## src/rtl/cpu_trace_buf_if.sv

```systemverilog
// ---------------------------------------------------------------------------
// cpu_trace_buf_if
// Bundles every non-clock signal of the instruction-trace buffer.
//   Control  : arm, stop, trig_en, trig_pc        (host -> buffer)
//   Capture  : pc, inst, aluout                    (CPU  -> buffer)
//   Read port: rd_ready (host -> buffer), rd_valid, rd_pc, rd_inst, rd_alu
//   Status   : state, count, overflow              (buffer -> host)
// master = debug host / CPU side, slave = the trace buffer.
// ---------------------------------------------------------------------------
interface cpu_trace_buf_if #(
    parameter int AW = 4
);
    logic        arm;
    logic        stop;
    logic        trig_en;
    logic [31:0] trig_pc;
    logic [31:0] pc;
    logic [31:0] inst;
    logic [31:0] aluout;
    logic        rd_ready;
    logic        rd_valid;
    logic [31:0] rd_pc;
    logic [31:0] rd_inst;
    logic [31:0] rd_alu;
    logic [1:0]  state;
    logic [AW:0] count;
    logic        overflow;

    modport master (
        output arm, stop, trig_en, trig_pc, pc, inst, aluout, rd_ready,
        input  rd_valid, rd_pc, rd_inst, rd_alu, state, count, overflow
    );

    modport slave (
        input  arm, stop, trig_en, trig_pc, pc, inst, aluout, rd_ready,
        output rd_valid, rd_pc, rd_inst, rd_alu, state, count, overflow
    );
endinterface

```

## src/rtl/cpu_trace_buf.sv

```systemverilog
// ---------------------------------------------------------------------------
// cpu_trace_buf
// Circular instruction-trace buffer sampling {pc, inst, aluout} once per
// retired instruction. Capture starts on arm, ends on a PC-match trigger
// plus POST further entries, or on stop. Afterwards the host drains the
// trace oldest-first through a show-ahead valid/ready port.
// Ports:
//   clock : CPU clock
//   reset : synchronous, active-low reset
//   bus   : cpu_trace_buf_if slave modport (control, capture, read, status)
// ---------------------------------------------------------------------------
module cpu_trace_buf #(
    parameter int DEPTH = 16,
    parameter int AW    = 4,
    parameter int POST  = 4
) (
    input logic            clock,
    input logic            reset,
    cpu_trace_buf_if.slave bus
);
    typedef enum logic [1:0] {
        ST_IDLE  = 2'd0,
        ST_ARMED = 2'd1,
        ST_POST  = 2'd2,
        ST_DONE  = 2'd3
    } state_e;

    localparam logic [AW:0]   FULL_C = (AW+1)'(DEPTH);
    localparam logic [AW-1:0] POST_C = AW'(POST);

    state_e        state_q, state_d;
    logic [AW-1:0] wptr_q, wptr_d;
    logic [AW-1:0] rptr_q, rptr_d;
    logic [AW:0]   count_q, count_d;
    logic          ovf_q, ovf_d;
    logic [AW-1:0] post_q, post_d;
    logic          rd_valid_q, rd_valid_d;

    logic          wr_en_s;
    logic [95:0]   wr_data_s;
    logic [95:0]   mem_q [DEPTH];

    // Next-state, pointer and write-enable logic.
    always_comb begin
        state_d   = state_q;
        wptr_d    = wptr_q;
        rptr_d    = rptr_q;
        count_d   = count_q;
        ovf_d     = ovf_q;
        post_d    = post_q;
        wr_en_s   = 1'b0;
        wr_data_s = {bus.pc, bus.inst, bus.aluout};

        if (bus.arm) begin
            // arm wins over everything but reset; any read handshake is dropped
            state_d = ST_ARMED;
            wptr_d  = {AW{1'b0}};
            rptr_d  = {AW{1'b0}};
            count_d = {(AW+1){1'b0}};
            ovf_d   = 1'b0;
            post_d  = {AW{1'b0}};
        end else begin
            case (state_q)
                ST_ARMED, ST_POST: begin
                    wr_en_s = 1'b1;
                    wptr_d  = wptr_q + AW'(1);
                    // Full buffer: the oldest unread entry is dropped
                    if (count_q == FULL_C) begin
                        rptr_d = rptr_q + AW'(1);
                        ovf_d  = 1'b1;
                    end else begin
                        count_d = count_q + (AW+1)'(1);
                    end

                    if (bus.stop) begin
                        state_d = ST_DONE;
                    end else if (state_q == ST_ARMED) begin
                        if (bus.trig_en && (bus.pc == bus.trig_pc)) begin
                            if (POST_C == {AW{1'b0}}) begin
                                state_d = ST_DONE;
                            end else begin
                                post_d  = POST_C;
                                state_d = ST_POST;
                            end
                        end else begin
                            state_d = ST_ARMED;
                        end
                    end else begin
                        // Post window: this write is the last when counter is 1
                        post_d = post_q - AW'(1);
                        if (post_q == AW'(1)) begin
                            state_d = ST_DONE;
                        end else begin
                            state_d = ST_POST;
                        end
                    end
                end
                ST_DONE: begin
                    if ((count_q != {(AW+1){1'b0}}) && bus.rd_ready) begin
                        rptr_d  = rptr_q + AW'(1);
                        count_d = count_q - (AW+1)'(1);
                    end else begin
                        rptr_d  = rptr_q;
                    end
                end
                default: begin
                    state_d = state_q;
                end
            endcase
        end

        rd_valid_d = (state_d == ST_DONE) && (count_d != {(AW+1){1'b0}});
    end

    // Control and status registers with synchronous active-low reset.
    always_ff @(posedge clock) begin
        if (!reset) begin
            state_q    <= ST_IDLE;
            wptr_q     <= {AW{1'b0}};
            rptr_q     <= {AW{1'b0}};
            count_q    <= {(AW+1){1'b0}};
            ovf_q      <= 1'b0;
            post_q     <= {AW{1'b0}};
            rd_valid_q <= 1'b0;
        end else begin
            state_q    <= state_d;
            wptr_q     <= wptr_d;
            rptr_q     <= rptr_d;
            count_q    <= count_d;
            ovf_q      <= ovf_d;
            post_q     <= post_d;
            rd_valid_q <= rd_valid_d;
        end
    end

    // Trace storage; contents are meaningless until written after arm.
    always_ff @(posedge clock) begin
        if (wr_en_s) begin
            mem_q[wptr_q] <= wr_data_s;
        end
    end

    assign bus.state    = state_q;
    assign bus.count    = count_q;
    assign bus.overflow = ovf_q;
    assign bus.rd_valid = rd_valid_q;
    // Show-ahead: oldest entry is visible without waiting for a pop
    assign bus.rd_pc    = mem_q[rptr_q][95:64];
    assign bus.rd_inst  = mem_q[rptr_q][63:32];
    assign bus.rd_alu   = mem_q[rptr_q][31:0];
endmodule

```

## src/flat_wrapper.sv

```systemverilog
// flat-port wrapper written by rule: the top's interface ports become plain ports
module cpu_trace_buf_flat 
#(
    parameter int DEPTH = 16,
    parameter int AW    = 4,
    parameter int POST  = 4
)
  (clock, reset, bus_arm, bus_stop, bus_trig_en, bus_trig_pc, bus_pc, bus_inst, bus_aluout, bus_rd_ready, bus_rd_valid, bus_rd_pc, bus_rd_inst, bus_rd_alu, bus_state, bus_count, bus_overflow);
  cpu_trace_buf_if #(.AW(AW)) bus_i ();
  input logic clock;
  input logic reset;
  input wire logic [$bits(bus_i.arm)-1:0] bus_arm;
  input wire logic [$bits(bus_i.stop)-1:0] bus_stop;
  input wire logic [$bits(bus_i.trig_en)-1:0] bus_trig_en;
  input wire logic [$bits(bus_i.trig_pc)-1:0] bus_trig_pc;
  input wire logic [$bits(bus_i.pc)-1:0] bus_pc;
  input wire logic [$bits(bus_i.inst)-1:0] bus_inst;
  input wire logic [$bits(bus_i.aluout)-1:0] bus_aluout;
  input wire logic [$bits(bus_i.rd_ready)-1:0] bus_rd_ready;
  output wire logic [$bits(bus_i.rd_valid)-1:0] bus_rd_valid;
  output wire logic [$bits(bus_i.rd_pc)-1:0] bus_rd_pc;
  output wire logic [$bits(bus_i.rd_inst)-1:0] bus_rd_inst;
  output wire logic [$bits(bus_i.rd_alu)-1:0] bus_rd_alu;
  output wire logic [$bits(bus_i.state)-1:0] bus_state;
  output wire logic [$bits(bus_i.count)-1:0] bus_count;
  output wire logic [$bits(bus_i.overflow)-1:0] bus_overflow;
  assign bus_i.arm = bus_arm;
  assign bus_i.stop = bus_stop;
  assign bus_i.trig_en = bus_trig_en;
  assign bus_i.trig_pc = bus_trig_pc;
  assign bus_i.pc = bus_pc;
  assign bus_i.inst = bus_inst;
  assign bus_i.aluout = bus_aluout;
  assign bus_i.rd_ready = bus_rd_ready;
  assign bus_rd_valid = bus_i.rd_valid;
  assign bus_rd_pc = bus_i.rd_pc;
  assign bus_rd_inst = bus_i.rd_inst;
  assign bus_rd_alu = bus_i.rd_alu;
  assign bus_state = bus_i.state;
  assign bus_count = bus_i.count;
  assign bus_overflow = bus_i.overflow;
  cpu_trace_buf #(.DEPTH(DEPTH), .AW(AW), .POST(POST)) u_core (.clock(clock), .reset(reset), .bus(bus_i));
endmodule
```

## config.mk

```make
export PLATFORM = ihp-sg13g2
export DESIGN_NAME = cpu_trace_buf_flat
export DESIGN_NICKNAME = d
export VERILOG_FILES = /design/src/rtl/cpu_trace_buf_if.sv /design/src/rtl/cpu_trace_buf.sv /design/src/flat_wrapper.sv
export SDC_FILE = /design/constraint.sdc
export NUM_CORES = 1
export LEC_CHECK = 0
export ABC_AREA = 1
export BUFFER_PORTS_ARGS = -buffer_cell sg13g2_buf_2
export CAP_MARGIN = 5
export CELL_PAD_IN_SITES_DETAIL_PLACEMENT = 1
export CELL_PAD_IN_SITES_GLOBAL_PLACEMENT = 1
export CORE_ASPECT_RATIO = 1.4
export CORE_MARGIN = 20
export CORE_UTILIZATION = 30
export CTS_CLUSTER_DIAMETER = 200
export DETAILED_ROUTE_END_ITERATION = 10
export PLACE_DENSITY = 0.62
export SLEW_MARGIN = 20
export SYNTH_ARGS = -nofsm -noshare
export SYNTH_HDL_FRONTEND = slang
export SYNTH_SLANG_ARGS = --single-unit
```

## constraint.sdc

```tcl
create_clock -name clock -period 1.65 [get_ports clock]
set_clock_uncertainty 0.15 [all_clocks]
set_input_delay 0.0825 -clock clock [delete_from_list [all_inputs] [get_ports clock]]
set_output_delay 0.0825 -clock clock [all_outputs]
set_load 0.02 [all_outputs]
```

==> run summary, run 1 <==
Counting stages on the worst path, the most repeated cell is sg13g2_buf_16. The power per unit of standard cell area came out at 494 nW/µm². The number of warnings reported in the yosys synthesis log came out at 1. The total of endpoints with negative setup slack in the final report came out at 170. Entering global routing, the biggest net connects 9 pins.

The floorplan core area is 460000 µm². After synthesis, the largest family of logic cells by area is compound AO/OA/AOI/OAI gates. The slowest stage cell on the critical path is sg13g2_dfrbpq_2.

The number of placed instances with taps included came out at 11300. STA classifies the critical path endpoint as a primary output. The synthesized cell area came out at 139000 µm². Setup repair after global routing could not meet its margin everywhere. Dividing the detail-routed wire length by the instance count gives 31.0 µm. For this run, the share of the core covered by cells in the final layout is 0.414.

IR analysis of the VDD net gives a maximum drop of 23.0 mV. The vertical extent of the die came out at 845 µm. The post-layout instance count excluding filler cells came out at 11800. The starting DRC count in detailed routing came out at 2966.

Of the total synthesized cell area, the portion taken by AND, OR, NAND and NOR gates is 0.174. TritonCTS built the clock tree. The count of unresolved DRC violations after routing is 0. Routability-driven placement finished with a final weighted congestion of 0.506. The logic depth of the worst register-to-register path is 13. The final wirelength is 367 mm. The startpoint of the most critical register-to-register path is u_core.bus.state[1]. The synthesized design spends more area on one cell type than any other, namely sg13g2_dfrbpq_1. In this run, CTS created clock tree buffers numbering 237. The signal on the critical path passes through buf_16 > buf_16 > buf_16 > buf_16 > buf_16 > buf_16 > o21ai_1 > nand3_1 > and2_1 > a22oi_1 > buf_2. Dividing the final minimum period by the clock period gives 1.21. The root buffer selected by CTS is sg13g2_buf_16.

The layout filler cell count came out at 31400. The count of buffers inserted at the top-level ports came out at 238. The share of the synthesized area in compound gates (AO/OA/AOI/OAI) came out at 0.176.

The via-per-instance ratio is 5.68. The total number of vias is 67100. The initial core utilization came out at 0.301. The layout overhead on the synthesized area is 37.4%. Synthesis produced 8729 cells.

The total die area came out at 519000 µm². The worst hold path belongs to the class in2reg. The final reports fail on negative setup slack. The count of pins on the block boundary came out at 239. The largest fanout of any net on the critical path is 8. The global-route wire length before repair is 532 mm. The post-DP HPWL came out at 273 mm. The number of well taps came out at 0. In this run the mean area of a mapped cell was 15.9 µm².

The maximum clock path buffer count is 4. STA classifies the critical path startpoint as a register. Derived from the worst setup path, the maximum achievable clock frequency is 0.502 GHz. The worst hold path begins at bus_trig_pc[22]. The post-synthesis xor/xnor area fraction is 0.00105.

The max-fanout violation count is 0. The final hold violation count is 0. The clock net in this run drives a total of 1561 sinks. The run finished, with violations left.

The count of TritonRoute iterations in the first routing pass is 5. Summing all flip-flop and latch instances after layout gives 76500 µm². By area the synthesized netlist is led by sg13g2_dfrbpq_1, sg13g2_o21ai_1, sg13g2_nand2_1, sg13g2_nand3_1, sg13g2_a21oi_1. The number of distinct library cells after synthesis is 28.

The least setup slack across all paths after layout came out at -0.343 ns. The max-capacitance violation count came out at 0. In this run the critical register-to-register path is captured at u_core.mem_q[5][79].

The initial antenna violation count is 2. Counting flops and latches in the post-synthesis netlist gives 1561. Final hold analysis gives a worst-case slack of 0.110 ns. The worst hold path was traced through 10 stages.

The total grt overflow came out at 0. The number of core rows is 212. After the last flow step, the layout net total stands at 11900. The slew at the pin with the worst max-slew slack came out at 0.329 ns.

The number of H-tree branching levels is 5. The worst relative slew slack came out at 0.869. The completed layout was analyzed and its total power is 94.1 mW. The fraction of layout cells with a size suffix above 1 came out at 0.161. The sequential fraction of the synthesis area is 0.551. The share of the synthesized area in the top cell type came out at 0.551. The leakage dissipation came out at 17200 nW. The overall fraction of global-route tracks in use is 0.0861. The data arrival time of the critical path came out at 1.76 ns. The max-slew violation total from the final report came to 0. The kind of critical path is reg2out. The minimum period implied by the final worst setup slack came out at 1.99 ns.

The mux share of post-synthesis cell area came out at 0. The register clock-pin slew on the reported worst setup and hold paths came out at 0.03 ns. The final total negative setup slack came out at -24.30 ns. The via count of the first global-routing pass came to 70200.

The overall die width is 615 µm. Summing all multi-input logic gate instances after layout gives 49800 µm². The worst-case register-to-register setup slack is -0.06 ns. For this run, the slowest stage of the critical path takes 0.21 ns. The data required time at the worst endpoint is 1.42 ns.

The hold-critical path endpoint is u_core.bus.state[1]. The clock insertion delay at the later pin of the skew report came out at 0.43 ns. In this run the remaining antenna-violating nets after routing total 0.
per-stage QoR:
stage	area, µm²	worst slack [ns]
final	191000	-0.343
after global routing	191000	-0.678
after CTS	176000	-0.585
after detailed placement	160000	-0.664
after global placement	160000	-0.132
after floorplan	150000	0.141
report_power, final:
group          switching (mW)  total (mW)  internal, mW
Sequential              0.590        54.0          53.4
Combinational            3.35        6.02          2.67
Clock                    12.1        34.1          22.0
Total                    16.0        94.1          78.1
state kept, by name, summed over array words and instances (netlist names), named ones only:
| signal | cells |
|---|---|
| u_core.bus.rd_valid | 1 |
| u_core.post_q | 4 |
| u_core.wptr_q | 4 |
| u_core.rptr_q | 4 |
| u_core.bus.count | 5 |
| u_core.bus.state | 2 |
| u_core.bus.overflow | 1 |
| u_core.mem_q | 1536 |
critical path, delay by kind of cell (launching register included):
kind | cells | cell delay, ns
buf+inv | 7 | 0.66
compound gates | 2 | 0.28
flops | 1 | 0.21
simple gates | 2 | 0.18
cell families (layout without fill, tap and decap cells):
| kind of cell | count (synthesis) | count (layout) |
|---|---|---|
| AOI/OAI and AO/OA | 2686 | 2686 |
| xor gates and xnor gates | 10 | 10 |
| buffers and inverters | 1399 | 2934 |
| DFF | 1561 | 1561 |
| other | 1 | 1562 |
| and+or+nand+nor | 3072 | 3072 |
how the worst max path moves through the flow:
stage,startpoint,to,slack [ns],cells past startpoint
after floorplan,u_core.bus.state[0],u_core.mem_q[8][10],0.14,12
after global placement,bus_pc[25],u_core.post_q[0],-0.13,14
after detailed placement,register,bus_rd_pc[21],-0.66,13
after CTS,register,bus_rd_pc[18],-0.58,11
after global routing,register,bus_rd_inst[5],-0.68,11
final,register,bus_rd_pc[18],-0.34,11
Yosys cell counts, drive strengths merged:
| cell | count |
|---|---|
| nand2b | 178 |
| o21ai | 2087 |
| xnor2 | 6 |
| nand4 | 2 |
| nor3 | 14 |
| nand3 | 707 |
| a21oi | 542 |
| buf | 796 |
| and2 | 56 |
| xor2 | 4 |
| nor2b | 8 |
| inv | 603 |
| tiehi | 1 |
| a22oi | 57 |
| dfrbpq | 1561 |
| nand3b | 1 |
| nor2 | 84 |
| nand2 | 2022 |
placed cells by master, fill, tap and decap left out, drive strengths merged, types with 131 or more instances in the layout:
cell type    synthesis  final
dlygate4sd3          0    131
tiehi                1   1561
inv                603    604
dfrbpq            1561   1561
o21ai             2087   2087
buf                796   2199
nand3              707    707
nand2b             178    178
nand2             2022   2022
a21oi              542    542
layer usage:
metal   track usage  vias up  wire length, µm
Metal5            0        -               15
Metal4      0.00191        2             7340
Metal3        0.136      852           155000
Metal2        0.214    31400           205000
Metal1            -    34800                -
timing repair:
action / in CTS / in global routing
setup buffers: 15 / 167
hold buffers: 129 / 3
endpoints found under the setup margin: 1129 / 1418
pin swaps: 129 / 213
endpoints found under the hold margin: 1387 / 1
resized for setup: 366 / 1319
final cells by class:
class                      instances  share of cell area
timing repair buffer            2080               0.201
clock inverter                     1           0.0000285
clock buffer                     250              0.0594
inverter                         603              0.0176
antenna                            1           0.0000285
multi-input combinational       5768               0.261
tie                             1561              0.0594
sequential                      1561               0.401
Note: power is estimated with default switching activity, not from simulation.
==> run 2, diff against run 1 <==
- CORE_UTILIZATION: 30 -> 35
- PLACE_DENSITY: 0.62 -> 0.69
==> run 2 against run 1 <==
The run still ends with negative setup slack unresolved. Clock power hardly changed. Register-to-register slack lost 0.06 ns. Core utilization up 7.0 points. Flip-flop and latch count is the same. Clock-buffer cell count unchanged. Combinational power increased by 3%. Sequential share of layout area shrank 0.052 points. Maximum frequency decreased by 3.4%. Routed wire length about the same. Critical path type unchanged. Critical endpoint is now bus_rd_alu[26].
==> run summary, run 2 (synthesized netlist as in run 1, its figures left out) <==
The number of flip-flops in the largest register is 1536 (unchanged). The category of the worst setup path launch point is a register. The final hold violation count is 0 (unchanged). The least setup slack across all paths after layout came out at -0.414 ns (-0.0711 ns). The number of core rows came out at 196 (-7.5%). The count of buffers inserted at the top-level ports is 238 (unchanged).

The slew at the pin with the worst max-slew slack is 0.398 ns (+0.0687 ns). The cell that appears most often on the critical path is sg13g2_buf_16. The overall fraction of global-route tracks in use was 0.0982 (+0.0121).

The max-fanout violation count is 0 (unchanged). The post-route core utilization is 0.485 (+0.0704). The critical path goes through buf_16 > buf_16 > buf_16 > buf_16 > buf_16 > a21oi_1 > o21ai_1 > nand3_1 > nand3_1 > nand2_2 > buf_8. The area of the multi-input gates was 49900 µm² (+0.18%). The category of cells accounting for the largest share of critical-path delay is buffers and inverters.

The worst-case register-to-register setup slack is -0.12 ns (-0.06 ns). The layout overhead on the synthesized area came out at 37.6%. The max-slew violation total from the final report is 0 (unchanged). The layout filler cell count is 26100 (-17%). The run finished, with violations left. The number of CTS-inserted buffers is 237 (unchanged). The count of pins on the block boundary came out at 239 (unchanged). The tightest min-delay check is of the reg2reg type. The final layout net count is 11900 (-0.18%). The final wirelength came to 367 mm (about the same).

The total die area came out at 449000 µm² (-14%). The count of unresolved DRC violations after routing came to 0 (unchanged). The global placer's final weighted congestion came out at 0.513 (+1.4%).

The slowest stage cell on the critical path is sg13g2_dfrbpq_2. The worst setup path is of the reg2out kind. The number of nets with antenna violations after detailed routing came out at 0 (unchanged). The overall die width is 572 µm (-6.9%). The largest fanout of any net on the critical path is 8 (unchanged). The total grt overflow is 0 (unchanged).

The count of antenna diodes in the layout is 0 (-1). The data required time at the worst endpoint is 1.42 ns (about the same). The initial core utilization is 0.352 (+0.0508).

The register clock-pin slew on the reported worst setup and hold paths is 0.02 ns (about the same). The cell area after placement is 159000 µm² (-0.22%). The starting DRC count in detailed routing is 3172 (+6.9%). The largest stage delay on the critical path is 0.26 ns (+0.05 ns). The via count of the first global-routing pass came out at 70300 (+0.18%). The routed length on Metal3 came out at 149 mm (-3.6%). The final reports fail on negative setup slack. The via-per-instance ratio came to 5.80 (+2.1%). The initial antenna violation count is 2 (unchanged). The number of well taps was 0 (unchanged). Leaving out fill and tap cells, the most frequent cell in the layout is sg13g2_o21ai_1. The highest attainable clock frequency came out at 0.485 GHz (-3.4%). The TritonCTS clock tree is built. The pin count of the biggest net entering global routing is 9 (unchanged). The top cell types in the final layout, fill and taps aside, are sg13g2_o21ai_1, sg13g2_nand2_1, sg13g2_tiehi. The count of TritonRoute iterations in the first routing pass is 5 (unchanged).

The worst relative slew slack is 0.841 (-0.0274). The post-route standard cell area excluding fillers is 191000 µm² (+0.13%). The number of H-tree branching levels came out at 5 (unchanged). The data arrival time of the critical path is 1.83 ns (+0.07 ns). The global-route wire length before repair is 529 mm (-0.46%). The power per unit of standard cell area was 493 nW/µm² (about the same). The maximum clock path buffer count came out at 4 (unchanged).

The buffer and inverter count on the worst path came to 6 (-1). The Metal2 wire length is 207 mm (+1.2%). The flip-flop and latch area is 76500 µm² (about the same).

The post-DP HPWL is 267 mm (-2.1%). The leakage dissipation came out at 13100 nW (-24%). The total clock sinks was 1561 (unchanged). Setup repair after global routing could not meet its margin everywhere. The fraction of the cycle the final worst path needs is 1.25 (+0.0431). The floorplan core area was 394000 µm² (-14%).

The average wire per standard cell was 31.1 µm (+0.27%). The minimum period implied by the final worst setup slack came to 2.06 ns (+0.0711 ns). The total number of vias came out at 68400 (+1.9%). The worst ir drop on vdd came out at 28.0 mV (+22%). In this run the clock root is driven by a sg13g2_buf_16. The total of endpoints with negative setup slack in the final report is 369 (+120%). The worst setup path is captured at a primary output. The fraction of layout cells with a size suffix above 1 is 0.158 (-0.00336). The max-capacitance violation count was 0 (unchanged). The vertical extent of the die came out at 785 µm (-7.1%). The routed length on Metal4 came out at 10.6 mm (+45%). Counting flops per register, the top entry is u_core.mem_q. The clock insertion delay at the later pin of the skew report came out at 0.41 ns (-0.02 ns).
-- run 2: changes by cell type in the layout (fill, tap and decap cells not counted), sizes merged --
cell,before,now
antennanp,1,0
buf,2199,2192
dlygate4sd3,131,117
-- run 2: final cells by class --
cell class	instances	share of cell area
flip-flops and latches	1561	0.400
multi-input cells	5768	0.261
repair buffers	2059	0.202
clock buffers	250	0.0594
tie cells	1561	0.0593
inverters	603	0.0176
clock inverters	1	0.0000380
-- run 2: path summary, 6_finish.rpt --
check / start / end / depth (start not counted)
worst max-delay path: register / bus_rd_alu[26] / 11
worst min-delay path: u_core.mem_q[8][8] / u_core.mem_q[8][8] / 2
worst max register to register: u_core.bus.state[0] / u_core.mem_q[0][71] / 13
worst min register to register: u_core.mem_q[8][8] / u_core.mem_q[8][8] / 2
-- run 2: report_power, final --
group	switching (mW)	total, mW	internal (mW)
clock network	11.9	34.0	22.0
logic	3.43	6.22	2.79
registers	0.636	54.1	53.4
-- run 2: worst min-delay path: stages, from the launching register on --
cell and delay [ns]:
sg13g2_dfrbpq_1 0.18, sg13g2_nand2_2 0.04, sg13g2_o21ai_1 0.04
-- run 2: what timing repair did --
action                      CTS  global route
pin swaps                   168           221
setup buffers                30           159
hold endpoints to repair   1429             0
gates resized for setup     478          1273
setup endpoints to repair  1083          1520
hold buffers                117             0
-- run 2: layer usage --
layer / track usage / part of all wire / vias to the layer above
Metal1: - / - / 34800
Metal5: 0 / 0.00027 / -
Metal2: 0.249 / 0.56 / 32300
Metal3: 0.151 / 0.41 / 1238
Metal4: 0.00244 / 0.029 / 10
-- run 2: stage by stage --
stage | setup slack (ns) | setup TNS [ns] | std cells | power, mW | hold WS [ns]
2_1_floorplan | 0.141 | 0 | 10300 | 57.1 | 0.0538
3_3_place_gp | -0.172 | -30.83 | 11300 | 59.2 | 0.124
3_5_place_dp | -0.325 | -53.15 | 11300 | 59.3 | 0.130
4_1_cts | -0.562 | -111.16 | 11700 | 93.7 | 0.00221
5_1_grt | -0.683 | -187.83 | 11800 | 96.6 | 0.00623
6_report | -0.414 | -34.87 | 11800 | 94.3 | 0.135
==> run 3, diff against run 2 <==
- CORE_ASPECT_RATIO: 1.4 -> 0.9
==> run 3 against run 2 <==
The flow finishes with violations (max-fanout violations, negative setup slack). First-iteration DRC count shrank 12%. Combinational power down 4.0%. Worst setup slack better by 0.038 ns. Sequential power about the same. Via count fell by 0.70%. Non-clock buffer count grew 51. Die area is 0.14% lower. Final area shrank 2.5%.
==> run summary, run 3 (synthesized netlist as in run 1, its figures left out) <==
The flow ran to the end, but the final reports show violations. The checks that failed: max-fanout violations, negative setup slack. The pre-CTS setup slack came to -0.775 ns (-0.450 ns). The final wirelength came out at 362 mm (-1.3%). The post-DP HPWL came out at 268 mm (+0.35%). The worst ir drop on vdd is 33.9 mV (+21%).

The global-route wire length before repair is 535 mm (+1.1%). The global placer's final weighted congestion came out at 0.480 (-6.4%). The starting DRC count in detailed routing is 2800 (-12%). The slew at the pin with the worst max-slew slack is 0.362 ns (-0.0360 ns).

The number of well taps came out at 0 (unchanged). The fraction of layout cells with a size suffix above 1 came out at 0.154 (-0.00414). The minimum hold slack is 0.135 ns (+0.000117 ns). The cell sitting at the root of the clock tree is a sg13g2_buf_16. The total die area came out at 449000 µm² (-0.14%).

The data arrival time of the critical path came out at 1.79 ns (-0.04 ns). By startpoint and endpoint, the worst setup path is classified as reg2out. The count of buffers inserted at the top-level ports came out at 238 (unchanged). In this design, the critical path's most frequently occurring cell is sg13g2_buf_16.

The count of pins on the block boundary came out at 239 (unchanged). The startpoint identified for the worst hold timing path is u_core.mem_q[3][8]. The average wire per standard cell is 30.6 µm (-1.7%). In this run the critical register-to-register path is launched from u_core.bus.state[1]. The number of core rows came out at 157 (-20%). The clock insertion delay at the later pin of the skew report is 0.45 ns (+0.04 ns).

The data required time at the worst endpoint is 1.42 ns (about the same). The count of unresolved DRC violations after routing is 0 (unchanged). The number of flip-flops in the largest register came to 1536 (unchanged). The via-per-instance ratio is 5.73 (-1.1%). The largest stage delay on the critical path came out at 0.24 ns (-0.02 ns). The final hold violation count is 0 (unchanged). The power per unit of standard cell area is 505 nW/µm² (+2.3%). The layout overhead on the synthesized area is 34.1%. The post-route standard cell area excluding fillers came out at 186000 µm² (-2.5%). The logic depth of the worst register-to-register path came out at 15 (+2). The cell area after placement came out at 159000 µm² (-0.13%). The fraction of the cycle the final worst path needs was 1.23 (-0.0229). Leaving out fill and tap cells, the most frequent cell in the layout is sg13g2_o21ai_1. The critical path goes through inv_4 > buf_16 > buf_4 > buf_16 > buf_16 > buf_16 > buf_8 > nand2_1 > nand3_1 > and2_1 > a21oi_1 > a22oi_1 > buf_2. TritonCTS built the clock tree. The total grt overflow came to 0 (unchanged). The library cells used most frequently in the layout, excluding fill and tap cells, are sg13g2_o21ai_1, sg13g2_nand2_1, sg13g2_tiehi.

The sort of element at the end of the critical path is a primary output. The total clock sinks came out at 1561 (unchanged). The initial core utilization came out at 0.353 (about the same). The largest register by flop count is u_core.mem_q.

The number of H-tree branching levels is 5 (unchanged). The max-fanout violation count came to 1 (+1). The fraction of Metal3 tracks used by global routing is 0.163 (+0.0122). For this design, the slowest cell found on the critical path is sg13g2_dfrbpq_2. The overall die width was 704 µm (+23%).

The total of endpoints with negative setup slack in the final report came out at 865 (+130%). The number of nets with antenna violations after detailed routing came out at 0 (unchanged). The floorplan core area is 394000 µm² (about the same). The number of placed instances with taps included is 11300 (+0.26%). The register clock-pin slew on the reported worst setup and hold paths is 0.03 ns (about the same). The max-slew violation total from the final report was 0 (unchanged). The vertical extent of the die was 637 µm (-19%). The count of antenna diodes in the layout was 0 (unchanged). The via count of the first global-routing pass came out at 71400 (+1.6%). The cell depth of the worst min-delay path is 2 (unchanged).

The maximum clock path buffer count was 4 (unchanged). The minimum period implied by the final worst setup slack came out at 2.03 ns (-0.0377 ns). The final layout net count came out at 12000 (+0.49%). The post-layout instance count excluding filler cells is 11900 (+0.43%). The leakage dissipation came to 13200 nW (+1.1%). The count of TritonRoute iterations in the first routing pass is 5 (unchanged).

The max-capacitance violation count is 0 (unchanged). The worst setup path is launched from a register. The highest attainable clock frequency is 0.494 GHz (+1.9%). The layer flagged by global routing as most heavily used is Metal2. The pin count of the biggest net entering global routing came out at 17 (+8). The fraction of Metal2 tracks used by global routing came out at 0.241 (-0.00776).

The number of CTS-inserted buffers is 245 (+3.4%). The worst relative slew slack came out at 0.856 (+0.0144). The largest fanout of any net on the critical path came out at 8 (unchanged). The overall fraction of global-route tracks in use came out at 0.0997 (+0.00150). The global-route track usage on Metal4 came out at 0.00186 (-0.000576). The least setup slack across all paths after layout is -0.376 ns (+0.0377 ns). The total number of vias came out at 67900 (-0.70%). The initial antenna violation count came out at 0 (-2). Setup repair after global routing could not meet its margin everywhere. The tightest min-delay check is of the reg2reg type.
-- run 3: cell types whose count changed in the layout (fill, tap and decap cells not counted), moves of 52 or more --
cell            change
sg13g2_nand2_1     +60
sg13g2_buf_2       +91
sg13g2_buf_4       +60
sg13g2_buf_1       +52
sg13g2_buf_16     -147
sg13g2_nand2_2     -60
-- run 3: timing repair --
action / 4_1_cts / 5_1_grt
endpoints found under the setup margin: 770 / 1297
endpoints found under the hold margin: 1408 / 1
resized for setup: 661 / 699
hold buffers: 134 / 1
pin swaps: 186 / 295
setup buffers: 62 / 135
-- run 3: layer usage --
layer,routed length [µm],part of all wire
Metal2,197000,0.54
Metal3,158000,0.44
Metal4,6650,0.018
Metal5,5,0.000014
-- run 3: path summary, 6_finish.rpt --
kind / to / slack [ns]
setup / recovery: bus_rd_pc[3] / -0.38
hold / removal: u_core.mem_q[3][8] / 0.13
setup reg to reg: u_core.mem_q[7][23] / -0.16
hold reg to reg: u_core.mem_q[3][8] / 0.13
-- run 3: power by group --
part | total [mW] | switching (mW) | internal (mW)
clock | 34.0 | 12.0 | 22.0
combinational | 5.97 | 3.37 | 2.60
sequential | 54.0 | 0.593 | 53.4
-- run 3: worst max-delay path: cells and delay by family, from the launching register on --
kind,cells,cell delay [ns]
buffers and inverters,8,0.69
AND/OR/NAND/NOR,3,0.24
flip-flops,1,0.24
AO/OA/AOI/OAI,2,0.18
-- run 3: per-stage QoR --
step | utilization | total power [mW] | setup TNS, ns
2_1_floorplan | - | 57.1 | 0
3_3_place_gp | 0.404 | 59.1 | -7.45
3_5_place_dp | 0.404 | 59.3 | -38.19
4_1_cts | 0.453 | 94.0 | -41.38
5_1_grt | 0.473 | 96.4 | -188.66
6_report | 0.473 | 94.0 | -56.76
-- run 3: final cells by class --
cell class	instances	area, µm²
Clock buffer	250	11300
Clock inverter	1	5.44
Fill cell	26600	208000
Inverter	603	3370
Multi-Input combinational cell	5768	49900
Sequential cell	1561	76500
Tie cell	1561	11300
Timing Repair Buffer	2110	33700
